[src/rtl/mux_2_arbiter.sv]
// rtl/mux_2_arbiter.sv - round-robin arbiter driving a shared 2:1 mux output stream
module mux_2_arbiter #(
  parameter int DATA_W   = 8,
  parameter int MAX_HOLD = 16
) (
  input  logic              sys_clk,
  input  logic              sys_rst,
  input  logic              req_a,
  input  logic              req_b,
  input  logic [DATA_W-1:0] data_a,
  input  logic [DATA_W-1:0] data_b,
  output logic              gnt_a,
  output logic              gnt_b,
  output logic              sel,
  output logic [DATA_W-1:0] out,
  output logic              out_valid
);

  localparam int CW = $clog2(MAX_HOLD);
  localparam logic [CW-1:0] HOLD_LAST = CW'(MAX_HOLD - 1);

  localparam logic [1:0] ST_IDLE = 2'd0;
  localparam logic [1:0] ST_A    = 2'd1;
  localparam logic [1:0] ST_B    = 2'd2;

  // last_q: 0 = A held the previous tenure, 1 = B did
  logic [1:0]        state_q, state_d;
  logic [CW-1:0]     hold_q, hold_d;
  logic              last_q, last_d;
  logic              sel_q, sel_d;
  logic [DATA_W-1:0] out_q, out_d;
  logic              out_valid_q, out_valid_d;
  logic              xfer;

  assign gnt_a     = (state_q == ST_A);
  assign gnt_b     = (state_q == ST_B);
  assign sel       = sel_q;
  assign out       = out_q;
  assign out_valid = out_valid_q;

  // A word moves only when the owner is still requesting
  assign xfer = (gnt_a && req_a) || (gnt_b && req_b);

  // Grant sequencing: round-robin on contention, tenure capped at MAX_HOLD cycles
  always_comb begin
    state_d = state_q;
    hold_d  = hold_q;
    last_d  = last_q;
    case (state_q)
      ST_IDLE: begin
        hold_d = '0;
        if (req_a && req_b) state_d = last_q ? ST_A : ST_B;
        else if (req_a)     state_d = ST_A;
        else if (req_b)     state_d = ST_B;
      end
      ST_A: begin
        if (!req_a) begin
          state_d = req_b ? ST_B : ST_IDLE;
          last_d  = 1'b0;
          hold_d  = '0;
        end else if (hold_q != HOLD_LAST) begin
          hold_d = hold_q + CW'(1);
        end else if (req_b) begin
          state_d = ST_B;
          last_d  = 1'b0;
          hold_d  = '0;
        end else begin
          // Nobody else waiting: renew the tenure without a bubble
          hold_d = '0;
        end
      end
      ST_B: begin
        if (!req_b) begin
          state_d = req_a ? ST_A : ST_IDLE;
          last_d  = 1'b1;
          hold_d  = '0;
        end else if (hold_q != HOLD_LAST) begin
          hold_d = hold_q + CW'(1);
        end else if (req_a) begin
          state_d = ST_A;
          last_d  = 1'b1;
          hold_d  = '0;
        end else begin
          hold_d = '0;
        end
      end
      default: begin
        state_d = ST_IDLE;
        hold_d  = '0;
      end
    endcase
  end

  // Select follows the next owner and keeps its value while idle
  always_comb begin
    sel_d = sel_q;
    if (state_d == ST_B)      sel_d = 1'b1;
    else if (state_d == ST_A) sel_d = 1'b0;
  end

  // Output stream: capture the owner's word only on a real transfer
  always_comb begin
    out_valid_d = xfer;
    out_d       = out_q;
    if (xfer) out_d = gnt_b ? data_b : data_a;
  end

  // State and output registers
  always_ff @(posedge sys_clk) begin
    if (sys_rst) begin
      state_q     <= ST_IDLE;
      hold_q      <= '0;
      last_q      <= 1'b1;
      sel_q       <= 1'b0;
      out_q       <= '0;
      out_valid_q <= 1'b0;
    end else begin
      state_q     <= state_d;
      hold_q      <= hold_d;
      last_q      <= last_d;
      sel_q       <= sel_d;
      out_q       <= out_d;
      out_valid_q <= out_valid_d;
    end
  end

endmodule

[config.mk]
export PLATFORM = ihp-sg13g2
export DESIGN_NAME = mux_2_arbiter
export DESIGN_NICKNAME = d
export VERILOG_FILES = /design/src/rtl/mux_2_arbiter.sv
export SDC_FILE = /design/constraint.sdc
export NUM_CORES = 1
export LEC_CHECK = 0
export BUFFER_PORTS_ARGS = -buffer_cell sg13g2_buf_2
export CAP_MARGIN = 40
export CORE_MARGIN = 35
export CORE_UTILIZATION = 31
export DETAILED_ROUTE_END_ITERATION = 7
export PLACE_DENSITY_LB_ADDON = 0.15
export SLEW_MARGIN = 25
export SYNTH_ARGS = -nofsm -noshare
export SYNTH_HDL_FRONTEND = slang
export SYNTH_SLANG_ARGS = --single-unit
export TNS_END_PERCENT = 1
[constraint.sdc]
create_clock -name sys_clk -period 0.9 [get_ports sys_clk]
set_input_delay 0.045 -clock sys_clk [delete_from_list [all_inputs] [get_ports sys_clk]]
set_output_delay 0.045 -clock sys_clk [all_outputs]
set_load 0.005 [all_outputs]
[ihp-sg13g2_excerpts/config.mk]
# Some lines of ihp-sg13g2/config.mk
# The design's config.mk overrides what is set with ?=.
export DONT_USE_CELLS += \
sg13g2_lgcp_1 \
sg13g2_sighold \
sg13g2_slgcp_1 \
sg13g2_dfrbp_2
export IO_PLACER_V ?= Metal2
export IO_PLACER_H ?= Metal3
export CORE_MARGIN ?= 17.5
export PLACE_DENSITY ?= 0.65
export MIN_ROUTING_LAYER    ?= Metal2
export MAX_ROUTING_LAYER    ?= Metal5
[ihp-sg13g2_excerpts/tech.lef]
# Some lines of ihp-sg13g2/lef/sg13g2_tech.lef
LAYER Metal1
  TYPE ROUTING ;
  DIRECTION HORIZONTAL ;
  PITCH 0.42 ;
  WIDTH 0.16 ;
END Metal1
LAYER Metal2
  TYPE ROUTING ;
  DIRECTION VERTICAL ;
  PITCH 0.48 ;
  WIDTH 0.20 ;
END Metal2
LAYER Metal3
  TYPE ROUTING ;
  DIRECTION HORIZONTAL ;
  PITCH 0.42 ;
  WIDTH 0.20 ;
END Metal3
LAYER Metal4
  TYPE ROUTING ;
  DIRECTION VERTICAL ;
  PITCH 0.48 ;
  WIDTH 0.20 ;
END Metal4
LAYER Metal5
  TYPE ROUTING ;
  DIRECTION HORIZONTAL ;
  PITCH 0.42 ;
  WIDTH 0.20 ;
END Metal5
# Some lines of ihp-sg13g2/lef/sg13g2_stdcell.lef
SITE CoreSite
  CLASS CORE ;
  SIZE 0.48 BY 3.78 ;
END CoreSite
[ihp-sg13g2_excerpts/setRC.tcl]
# Some lines of ihp-sg13g2/setRC.tcl
# Resistance in kohm and capacitance in pF, per um of wire. Final timing uses extracted values instead.
set_layer_rc -layer Metal2 -resistance 2.53519E-03 -capacitance 1.69121E-04
set_layer_rc -layer Metal3 -resistance 1.54329E-03 -capacitance 1.82832E-04
set_layer_rc -layer Metal4 -resistance 6.31424E-04 -capacitance 1.66454E-04
set_layer_rc -layer Metal5 -resistance 6.84051E-04 -capacitance 8.57431E-05
set_wire_rc -signal -resistance 2.07259E-03 -capacitance 1.73072E-04
set_wire_rc -clock -resistance 2.48603E-03 -capacitance 1.44812E-04
[ihp-sg13g2_excerpts/cells.lib]
/* Excerpt of the cell library that the flow read, with its values unchanged. Cells: for some kinds
   of gate, the type with the most instances after synthesis (run 1). It also covers part of the
   worst setup path after layout (run 1). Some of that path's arcs have their delay table, with only
   the index points near the path's slews and loads. Of an arc's conditions, only those that set its
   delay on the path are kept. The other tables are samples, cut to their first index points.
   Everything else is left out. */
/* ihp-sg13g2/lib/sg13g2_stdcell_typ_1p20V_25C.lib */
library (sg13g2_stdcell_typ_1p20V_25C) {
  delay_model : table_lookup;
  capacitive_load_unit (1,pf);
  leakage_power_unit : "1pW";
  time_unit : "1ns";
  voltage_unit : "1V";
  nom_temperature : 25;
  nom_voltage : 1.2;
  operating_conditions (sg13g2_stdcell_typ_1p20V_25C) {
    process : 1;
    temperature : 25;
    voltage : 1.2;
  }
  lu_table_template (TIMING_DELAY_7x7ds1) {
    variable_1 : input_net_transition;
    variable_2 : total_output_net_capacitance;
  }
  power_lut_template (passive_POWER_7x1ds1) {
    variable_1 : input_transition_time;
  }
  cell (sg13g2_a21oi_1) {
    area : 9.072;
    cell_leakage_power : 114.477;
    pin (Y) {
      direction : "output";
      function : "!((A1*A2)+B1)";
      timing () {
        related_pin : "A1";
        timing_sense : negative_unate;
        timing_type : combinational;
        cell_rise (TIMING_DELAY_7x7ds1) {
          index_1 ("0.0186, 0.0966");
          index_2 ("0.001, 0.0234");
          values ( \
            "0.0469102, 0.178703", \
            "0.0726478, 0.211162" \
          );
        }
      }
    }
    pin (A1) {
      direction : "input";
      capacitance : 0.00301392;
    }
    pin (A2) {
      direction : "input";
      capacitance : 0.00304949;
    }
    pin (B1) {
      direction : "input";
      capacitance : 0.00287829;
    }
  }
  cell (sg13g2_buf_2) {
    area : 9.072;
    pin (X) {
      direction : "output";
      function : "A";
      timing () {
        related_pin : "A";
        timing_sense : positive_unate;
        timing_type : combinational;
        cell_fall (TIMING_DELAY_7x7ds1) {
          index_1 ("0.0186, 0.0966, 0.174");
          index_2 ("0.001, 0.0468, 0.078");
          values ( \
            "0.0610477, 0.122568, 0.157706", \
            "0.0973287, 0.160149, 0.195372", \
            "0.121182, 0.185907, 0.221283" \
          );
        }
      }
    }
    pin (A) {
      direction : "input";
      capacitance : 0.00261926;
    }
  }
  cell (sg13g2_dfrbpq_1) {
    area : 48.9888;
    cell_leakage_power : 510.516;
    pin (Q) {
      direction : "output";
      function : "IQ";
    }
    pin (CLK) {
      direction : "input";
      capacitance : 0.00276968;
      internal_power () {
        rise_power (passive_POWER_7x1ds1) {
          index_1 ("0.0186, 0.0966, 0.174");
          values ( \
            "0.0110468, 0.0106605, 0.0106869" \
          );
        }
      }
    }
    pin (D) {
      direction : "input";
      capacitance : 0.00141962;
    }
    pin (RESET_B) {
      direction : "input";
      capacitance : 0.00508666;
    }
    ff (IQ,IQN) {
      clear : "RESET_B'";
      clocked_on : "CLK";
      next_state : "D";
    }
  }
  cell (sg13g2_dfrbpq_2) {
    area : 50.8032;
    pin (Q) {
      direction : "output";
      function : "IQ";
      timing () {
        related_pin : "CLK";
        timing_sense : non_unate;
        timing_type : rising_edge;
        cell_fall (TIMING_DELAY_7x7ds1) {
          index_1 ("0.0186, 0.0966, 0.174");
          index_2 ("0.001, 0.0468");
          values ( \
            "0.166796, 0.229169", \
            "0.204373, 0.266674", \
            "0.229688, 0.291984" \
          );
        }
      }
    }
    pin (CLK) {
      direction : "input";
      capacitance : 0.00277906;
    }
    pin (D) {
      direction : "input";
      capacitance : 0.00142328;
    }
    pin (RESET_B) {
      direction : "input";
      capacitance : 0.00513072;
    }
    ff (IQ,IQN) {
      clear : "RESET_B'";
      clocked_on : "CLK";
      next_state : "D";
    }
  }
  cell (sg13g2_mux2_2) {
    area : 19.9584;
    pin (X) {
      direction : "output";
      function : "(!S*A0)+(S*A1)";
      timing () {
        related_pin : "S";
        timing_sense : negative_unate;
        timing_type : combinational;
        when : "(A0 * !A1)";
        cell_rise (TIMING_DELAY_7x7ds1) {
          index_1 ("0.0186, 0.0966");
          index_2 ("0.001, 0.0468");
          values ( \
            "0.127595, 0.205286", \
            "0.161034, 0.238787" \
          );
        }
      }
    }
    pin (A0) {
      direction : "input";
      capacitance : 0.00277208;
    }
    pin (A1) {
      direction : "input";
      capacitance : 0.00287527;
    }
    pin (S) {
      direction : "input";
      capacitance : 0.00504218;
    }
  }
  cell (sg13g2_nand2_1) {
    area : 7.2576;
    cell_leakage_power : 81.2456;
    pin (Y) {
      direction : "output";
      function : "!(A*B)";
    }
    pin (A) {
      direction : "input";
      capacitance : 0.00288593;
    }
    pin (B) {
      direction : "input";
      capacitance : 0.00297812;
    }
  }
  cell (sg13g2_nand2b_1) {
    area : 9.072;
    pin (Y) {
      direction : "output";
      function : "!(!A_N*B)";
      timing () {
        related_pin : "B";
        timing_sense : negative_unate;
        timing_type : combinational;
        cell_fall (TIMING_DELAY_7x7ds1) {
          index_1 ("0.0186, 0.0966");
          index_2 ("0.001, 0.0234");
          values ( \
            "0.0378554, 0.132506", \
            "0.0611691, 0.167966" \
          );
        }
      }
    }
    pin (A_N) {
      direction : "input";
      capacitance : 0.00224218;
    }
    pin (B) {
      direction : "input";
      capacitance : 0.00302537;
    }
  }
  cell (sg13g2_nand2b_2) {
    area : 14.5152;
    pin (Y) {
      direction : "output";
      function : "!(!A_N*B)";
      timing () {
        related_pin : "A_N";
        timing_sense : positive_unate;
        timing_type : combinational;
        cell_fall (TIMING_DELAY_7x7ds1) {
          index_1 ("0.0186, 0.0966");
          index_2 ("0.001, 0.0468, 0.078");
          values ( \
            "0.0842136, 0.188233, 0.254974", \
            "0.122387, 0.226631, 0.293458" \
          );
        }
      }
    }
    pin (A_N) {
      direction : "input";
      capacitance : 0.00219968;
    }
    pin (B) {
      direction : "input";
      capacitance : 0.00561566;
    }
  }
}
======== Cells and area after synthesis (run 1), for the excerpt's cell types ========
cells by type
  cell type         number  area (µm²)
  dfrbpq_1          17      832.8
  a21oi_1           11      99.8
  nand2_1           10      72.6
  nand2b_1          9       81.6
  mux2_2            8       159.7
  nand2b_2          1       14.5
  other types (20)  38      420.8
  total             94      1681.8

======== Worst setup path after layout (run 1), arc by arc ========
Extracted parasitics: loads include the wires, and delays are computed at the effective capacitance, not at the whole load.
launch
  path kind ............................... reg2reg
  clock arrival at the launching flip-flop .. 0.1827 ns
arcs
  cell type  arc     edges       input wire delay (ns)  input slew (ns)  output load (pF)  cell delay (ns)  output arrival (ns)
  dfrbpq_2   CLK->Q  rise->fall  0.0000                 0.0373           0.0112            0.1896           0.3723
  nand2b_2   A_N->Y  fall->fall  0.0001                 0.0306           0.0266            0.1481           0.5205
  buf_2      A->X    fall->fall  0.0002                 0.0913           0.0519            0.1628           0.6835
  mux2_2     S->X    fall->rise  0.0007                 0.0887           0.0048            0.1641           0.8483
  nand2b_1   B->Y    rise->fall  0.0000                 0.0322           0.0038            0.0541           0.9024
  a21oi_1    A1->Y   fall->rise  0.0000                 0.0373           0.0036            0.0683           0.9707
at the end point
  data arrival time ....................... 0.9707 ns
  data required time ...................... 0.9603 ns
  path slack .............................. -0.0104 ns

==> results of run 1 <==
logic make-up (layout without fill, tap and decap cells):
logic type      count (synthesis)  count (layout)  share of synthesized area, %
compound gates                 20              20                          11.6
xor+xnor                        3               3                          2.59
buf+inv                         8              60                          6.69
flops                          17              17                          49.5
mux                             8               8                          9.49
other cells                     1              17                         0.432
simple gates                   37              37                          19.6
power breakdown:
group | internal (mW) | switching, mW
registers | 1.06 | 0.0126
clock network | 0.214 | 0.189
logic | 0.115 | 0.0896
worst max-delay path by stage:
stage,slack (ns),end
global route,-0.10,out[5]
global placement,-0.01,hold_q[2]
CTS,-0.03,out[6]
floorplan,-0.03,out[5]
detailed placement,-0.02,hold_q[2]
finish,-0.01,out[1]
metal layers:
layer   GRT usage [%]  up-vias  wire (um)
Metal5              0        -          0
Metal4              0        0          0
Metal3           4.58        0       1640
Metal2           6.32      296       2100
Metal1              -      454          -
cell type report:
| class | instances | area, um^2 |
|---|---|---|
| flip-flops and latches | 17 | 840 |
| clock inverters | 3 | 16.3 |
| inverters | 4 | 34.5 |
| tie cells | 17 | 123 |
| multi-input cells | 68 | 762 |
| fillers | 318 | 2710 |
| repair buffers | 48 | 439 |
| clock buffers | 5 | 72.6 |
placed cells by master, fill, tap and decap left out:
cell type / synthesis / final
a22oi_1: 3 / 3
a221oi_1: 1 / 1
buf_2: 0 / 33
and2_1: 2 / 2
inv_1: 3 / 6
and4_1: 1 / 1
a21oi_1: 11 / 11
nor3_1: 4 / 3
nand2_1: 10 / 3
nor2_1: 3 / 3
dfrbpq_2: 0 / 4
nand2b_1: 9 / 9
nand4_1: 1 / 1
nor2b_1: 3 / 3
inv_8: 1 / 1
xor2_1: 2 / 2
nor3_2: 0 / 1
nand2_2: 1 / 8
buf_1: 1 / 12
mux2_2: 8 / 8
nand3_1: 1 / 1
buf_8: 3 / 1
buf_4: 0 / 7
and3_1: 1 / 1
nand2b_2: 1 / 1
tiehi: 1 / 17
dfrbpq_1: 17 / 13
o21ai_1: 4 / 4
a21o_1: 1 / 1
xnor2_1: 1 / 1
worst register-to-register path, stage by stage, from the launching register on:
cell and delay, ns:
dfrbpq_2 0.19, nand2b_2 0.15, buf_2 0.16, mux2_2 0.16, nand2b_1 0.05, a21oi_1 0.07
what timing repair did:
action	in CTS	in global routing
cloned	0	0
setup endpoints to repair	10	13
gates resized for setup	5	5
pin swaps	2	4
through the flow:
step | utilization, % | setup slack [ns]
global route | 45.8 | -0.103
CTS | 45.6 | -0.0251
detailed placement | 43.1 | -0.0218
global placement | 43.1 | -0.0145
finish | 45.8 | -0.0104
floorplan | - | -0.0280
sequential cells by signal, summed over array words and instances (netlist names):
signal     count
state_q        2
out            8
last_q         1
out_valid      1
hold_q         4
sel            1
==> out/qor.txt, run 1 <==
max-fanout violation count: 0
status: finished with violations
Pleak: 179 nW
die width: 144 um
share of cells above drive strength 1: 39.5%
RSZ-0062 raised after global routing: true
vias in the first global route: 837
Placed Cells: 154
Routability Congestion: 0.504
failing checks: negative setup slack
DPL Wire Length: 3.22 mm
period utilisation layout: 101%
Inserted Clock Buffers: 5
clk_skew: 0.00506 ns
Tightest Hold Check Type: in2reg
DP Area: 2160 um^2
die area: 20600 um^2
Max Fanout on Critical Path: 8
Worst-Margin Slew: 0.186 ns
core area: 5000 um^2
Min-Delay Path Depth: 2
register area share after synthesis: 49.5%
Post-Layout Cell Count: 162
1st-iter DRT viols: 20
crit path launch: state_q[0]
hold slack: 0.0293 ns
synth warn: 1
Hold Startpoint: sys_rst
reg2reg path depth: 5
cts hold-fix bufs: 0
Period minus WS final: 0.910 ns
Die Height: 144 um
Max VDD drop: 5.80 mV
Top-Level Pins: 32
tapcell count: 0
wire length per cell: 23.1 um
synth cell count leaders: dfrbpq_1, a21oi_1, nand2_1
diode count: 0
#FFs+latches synth: 17
worst-skew pair later-pin latency: 0.19 ns
largest cells by area after synthesis: dfrbpq_1, mux2_2, a21oi_1, nand2b_1, nand2_1
H-Tree Depth: 2
CP top delay family: simple AND/OR/NAND/NOR gates
RR Endpoint: out[1]
number of port buffers: 31
ys flop type: dfrbpq_1
critical path cell sequence: nand2b_2 > buf_2 > mux2_2 > nand2b_1 > a21oi_1
total routed wirelength: 3.75 mm
Post-route DRC: 0
Vias/cell: 4.63
crit path capture type: register
Setup Total Neg Slack: -0.0508 ns
PD cells: 735 nW/um^2
CTS Buffer Depth: 2
Setup Fix Bufs, Post-CTS: 0
CTS Root Cell: buf_4
Synth Cell Area: 1680 um^2
Worst Hold Endpoint: hold_q[3]
total power: 1.68 mW
count leader, synth: dfrbpq_1
Slew Viols, Final: 0
Yosys cell types: 26
Worst EP required: 0.96 ns
Starting Density: 33.7%
first-pass GRT wire length: 5.64 mm
Largest stage delay, worst path: 0.19 ns
Syn Inst Count: 94
remaining antenna violation count: 0
number of antenna violations at the first check in global routing: 0
Max stage delay cell, worst path: dfrbpq_2
leading area contributor after synthesis: dfrbpq_1
worst reg2reg startpoint: state_q[0]
Max Freq: 1.10 GHz
gr usage total: 2.68%
largest net degree at the start of global routing: 9
design area: 2290 um^2
Pre-antenna DRT Iters: 4
Synth-to-Final Area Change: 36.0%
CTS tree: built
share of the synthesized area in the top cell type: 49.5%
Final Hold Viols: 0
Rel. slew slack: 92.6%
row count: 18
Final setup viols: 8
Worst path depth: 5
Avg Inst Size Synth: 17.9 um^2
Critical Path AT: 0.97 ns
CP Buf/Inv Count: 1
Worst-path clk slew: 0.04 ns
Final #Nets: 181
grt ovf: 0
R2R setup slack: -0.01 ns
via count: 750
max_cap viols: 0
PnR worst setup slack: -0.0104 ns
clock sink total: 17
Crit Path Class: reg2reg
CP Launch Type: register
(Power assumes the default switching activity.)
==> inputs of run 2 (changes only) <==
Settings changed: ABC_AREA set to 1, REMOVE_ABC_BUFFERS set to 1.
==> run 2 against run 1 <==
  * The run now ends clean
  * Sequential power is 7% higher
  * Register-to-register slack better by 0.03 ns
  * Critical path depth is 3 higher
  * Clock power is 1% lower
  * Sequential cell count stayed put
  * Sequential share of layout area is 0.066 points lower
  * Final cell count is 12% higher
  * Global-route usage hardly changed
  * Critical path type unchanged
  * Largest power group unchanged
==> out/qor.txt, run 2 <==
status: completed
PD cells: 799 nW/um^2
wire length per cell: 21.6 um
Top Metal Used: Metal4
total routed wirelength: 3.93 mm
Avg Inst Size Synth: 14.8 um^2
largest net degree at the start of global routing: 9
CTS Buffer Depth: 2
Rel. slew slack: 94.2%
tapcell count: 0
clk_skew: 0.00141 ns
row count: 18
wl on Metal2: 2.26 mm
RSZ-0062 raised after global routing: true
clock sink total: 17
count leader, synth: a21oi_1
Synth-to-Final Area Change: 36.1%
Inserted Clock Buffers: 5
Filler Cells Inserted: 324
Yosys cell types: 19
Pre-antenna DRT Iters: 4
die width: 144 um
Max VDD drop: 10.0 mV
Critical Path AT: 0.95 ns
number of port buffers: 31
Starting Density: 33.8%
CP Launch Type: register
most frequent cells in the layout: buf_2, a21oi_1, tiehi, nand2_1
CTS tree: built
Metal4 routed WL: 31 um
H-Tree Depth: 2
max_cap viols: 0
Worst-Margin Slew: 0.146 ns
Post-Layout Cell Count: 182
via count: 852
#FFs+latches synth: 17
Synth Cell Area: 1690 um^2
register area share after synthesis: 49.4%
Routability Congestion: 0.515
Max Freq: 1.14 GHz
diode count: 0
Final Hold Viols: 0
Setup Total Neg Slack: 0 ns
Max Fanout on Critical Path: 3
Largest register FFs: 8
Worst-path clk slew: 0.04 ns
Worst EP required: 0.97 ns
number of antenna violations at the first check in global routing: 0
Routed Metal3 length: 1.63 mm
share of cells above drive strength 1: 33.5%
most common cell after layout, fill and taps aside: buf_2
Pleak: 178 nW
Top-Level Pins: 32
gr usage total: 2.68%
period utilisation layout: 97.6%
Placed Cells: 168
max-fanout violation count: 0
grt ovf: 0
Slew Viols, Final: 0
worst-skew pair later-pin latency: 0.19 ns
largest cells by area after synthesis: dfrbpq_1, a21oi_1, nand2_1, nor2b_1, o21ai_1
leading area contributor after synthesis: dfrbpq_1
synth cell count leaders: a21oi_1, dfrbpq_1, nand2_1
vias in the first global route: 899
1st-iter DRT viols: 16
share of the synthesized area in the top cell type: 49.4%
cts hold-fix bufs: 0
synth warn: 1
crit path capture type: register
Final setup viols: 0
Period minus WS final: 0.879 ns
ys flop type: dfrbpq_1
Post-route DRC: 0
DPL Wire Length: 3.27 mm
remaining antenna violation count: 0
Final #Nets: 201
Crit Path Class: reg2reg
first-pass GRT wire length: 5.82 mm
die area: 20700 um^2
Vias/cell: 4.68
CTS Root Cell: buf_4
Tightest Hold Check Type: in2reg
Die Height: 144 um
Syn Inst Count: 114
core area: 5000 um^2
==> run 2: worst paths after layout <==
path,startpoint,end,slack [ns],cells after the start
min,sys_rst,state_q[0],0.008,2
max reg2reg,hold_q[0],last_q,0.02,8
min reg2reg,hold_q[0],hold_q[0],0.27,1
max,hold_q[0],last_q,0.02,8
==> run 2: per-stage QoR <==
step	hold WS (ns)	cell area, um^2	worst slack (ns)	utilization, %	power (mW)
3_3_place_gp	0.208	2130	-0.000234	42.6	1.43
2_1_floorplan	0.0977	1740	-0.0742	-	1.28
5_1_grt	0.00354	2300	-0.0493	46.0	1.93
6_report	0.00760	2300	0.0212	46.0	1.84
3_5_place_dp	0.203	2130	-0.0226	42.6	1.44
4_1_cts	0.000517	2220	0.0107	44.4	1.84
==> run 2: cell type report <==
class | instances | area, um^2 | area share, %
inverters | 14 | 88.9 | 3.87
tie cells | 17 | 123 | 5.37
multi-input cells | 79 | 711 | 31.0
clock buffers | 5 | 72.6 | 3.16
flip-flops and latches | 17 | 842 | 36.7
clock inverters | 3 | 16.3 | 0.711
repair buffers | 47 | 443 | 19.3
==> run 2: cells by family (layout without fill, tap and decap cells) <==
group	Yosys count	after routing	synth area share (%)
AOI/OAI and AO/OA	30	30	16.1
buffers and inverters	17	69	8.82
DFF	17	17	49.4
other	1	17	0.430
and+or+nand+nor	49	49	25.3
==> run 2: per-layer routing <==
| layer | vias to the layer above | global-route usage [%] |
|---|---|---|
| Metal5 | - | 0 |
| Metal4 | 0 | 0 |
| Metal3 | 8 | 4.41 |
| Metal2 | 340 | 6.54 |
| Metal1 | 504 | - |
==> run 2: repair_timing <==
item,4_1_cts,5_1_grt
pin swaps,0,5
setup endpoints to repair,3,16
gates cloned,0,0
resized for setup,1,10
setup buffers,0,6
==> run 2: report_power, final <==
part | switching [mW] | internal (mW)
sequential | 0.0230 | 1.11
combinational | 0.154 | 0.146
clock | 0.184 | 0.214
==> run 2: worst max-delay path: stages, from the launching register on <==
cell      delay (ns)
dfrbpq_2        0.20
nand2_2         0.06
nor2b_2         0.07
nand3_1         0.11
buf_2           0.12
nand2_1         0.05
nand2_1         0.06
nand2_1         0.04
nand3_1         0.05
==> inputs of run 3 (changes only) <==
Settings changed: CORE_UTILIZATION 31 to 40.
Clock period 0.9 ns to 1 ns, I/O delays scaled along.
==> run 3 against run 2 <==
  * Critical path depth is the same
  * First-iteration DRC count rose to 2.5 times the previous value
  * Clock power fell by 34%
  * Global-route usage up 0.19 points
  * Sequential cell count is the same
  * Final area decreased by 4.9%
  * Count of clock-buffer cells in the layout unchanged
  * Clock skew increased by 0.0032 ns
  * Power shrank 17%
  * Fmax shrank 2.4%
==> out/qor.txt, run 3 (synthesized netlist as in run 2, its figures left out) <==
tapcell count: 0
Pleak: 115 nW
most frequent cells in the layout: buf_2, a21oi_1, tiehi, dfrbpq_1
max-fanout violation count: 0
Setup Total Neg Slack: 0 ns
Worst-Margin Slew: 0.142 ns
Max VDD drop: 4.19 mV
status: completed
Period minus WS final: 0.900 ns
remaining antenna violation count: 0
Critical Path AT: 0.97 ns
total power: 1.53 mW
most common cell after layout, fill and taps aside: buf_2
Top-Level Pins: 32
vias in the first global route: 910
worst-skew pair later-pin latency: 0.19 ns
design area: 2180 um^2
wire length per cell: 21.1 um
period utilisation layout: 90.0%
critical path cell sequence: nand2_2 > nor2b_2 > nand3_1 > nand2_1 > nand2_1 > nand2_1 > nand2_1 > nand2_1
Crit Path Class: reg2reg
Hold Startpoint: data_b[5]
DPL Wire Length: 3.21 mm
H-Tree Depth: 2
Final #Nets: 193
Post-route DRC: 0
hold slack: 0.0723 ns
DP Area: 2090 um^2
Tightest Hold Check Type: in2reg
Final setup viols: 0
cell seen most often among critical-path stages: nand2_1
Max Fanout on Critical Path: 4
Max Freq: 1.11 GHz
CTS Buffer Depth: 2
total routed wirelength: 3.67 mm
number of port buffers: 31
Min-Delay Path Depth: 3
Metal4 routed WL: 39 um
Vias/cell: 4.93
Starting Density: 43.1%
CP Launch Type: register
Rel. slew slack: 94.4%
CP top delay family: simple AND/OR/NAND/NOR gates
Post-Place Worst Slack: 0.0665 ns
worst reg2reg startpoint: hold_q[0]
Worst path depth: 8
first-pass GRT wire length: 5.54 mm
largest net degree at the start of global routing: 9
clock sink total: 17
diode count: 0
Largest stage delay, worst path: 0.21 ns
Worst-path clk slew: 0.05 ns
core area: 3920 um^2
1st-iter DRT viols: 40
crit path capture type: register
reg2reg path depth: 8
share of cells above drive strength 1: 29.3%
max_cap viols: 0
Inserted Clock Buffers: 5
Placed Cells: 165
Final Hold Viols: 0
Die Height: 135 um
crit path launch: hold_q[0]
Slew Viols, Final: 0
RSZ-0062 raised after global routing: false
CTS tree: built
Synth-to-Final Area Change: 29.5%
Top Metal Used: Metal4
Max stage delay cell, worst path: dfrbpq_1
wl on Metal2: 1.81 mm
via count: 857
number of antenna violations at the first check in global routing: 0
CTS Root Cell: buf_2
Post-Layout Cell Count: 174
Pre-antenna DRT Iters: 4
die width: 135 um
Routed Metal3 length: 1.82 mm
Largest register FFs: 8
CP Buf/Inv Count: 0
gr usage total: 2.87%
PD cells: 700 nW/um^2
PnR worst setup slack: 0.100 ns
grt ovf: 0
die area: 18200 um^2
clk_skew: 0.00456 ns
Worst EP required: 1.07 ns
fin util: 55.7%
row count: 16
Routability Congestion: 0.528
[run 3: path summary, 6_finish.rpt]
check | endpoint | slack [ns]
max | sel | 0.1
min | out[5] | 0.07
max reg2reg | sel | 0.1
min reg2reg | hold_q[0] | 0.28
[run 3: tightest hold or removal path, stage by stage]
cell and delay [ns]:
buf_2 0.06, a21oi_1 0.07, a21oi_1 0.06
[run 3: layout make-up]
class                   count  area [um^2]
clock inverters             3         16.3
multi-input cells          79          699
inverters                  14         87.1
tie cells                  17          123
fillers                   242         1730
flip-flops and latches     17          835
repair buffers             39          379
clock buffers               5         45.4
[run 3: metal layers]
layer	track usage (%)	vias up
Metal4	0	0
Metal1	-	485
Metal2	6.18	360
Metal3	5.35	12
Metal5	0	-
[run 3: what timing repair did]
action | in CTS | in global routing
setup buffers | 0 | 0
gates resized for setup | 0 | 3
hold buffers | 1 | 0
setup endpoints to repair | 0 | 11
endpoints found under the hold margin | 1 | 0
[run 3: report_power, final]
group | internal, mW | switching (mW)
clock | 0.108 | 0.153
combinational | 0.119 | 0.129
sequential | 0.996 | 0.0232
total | 1.22 | 0.305
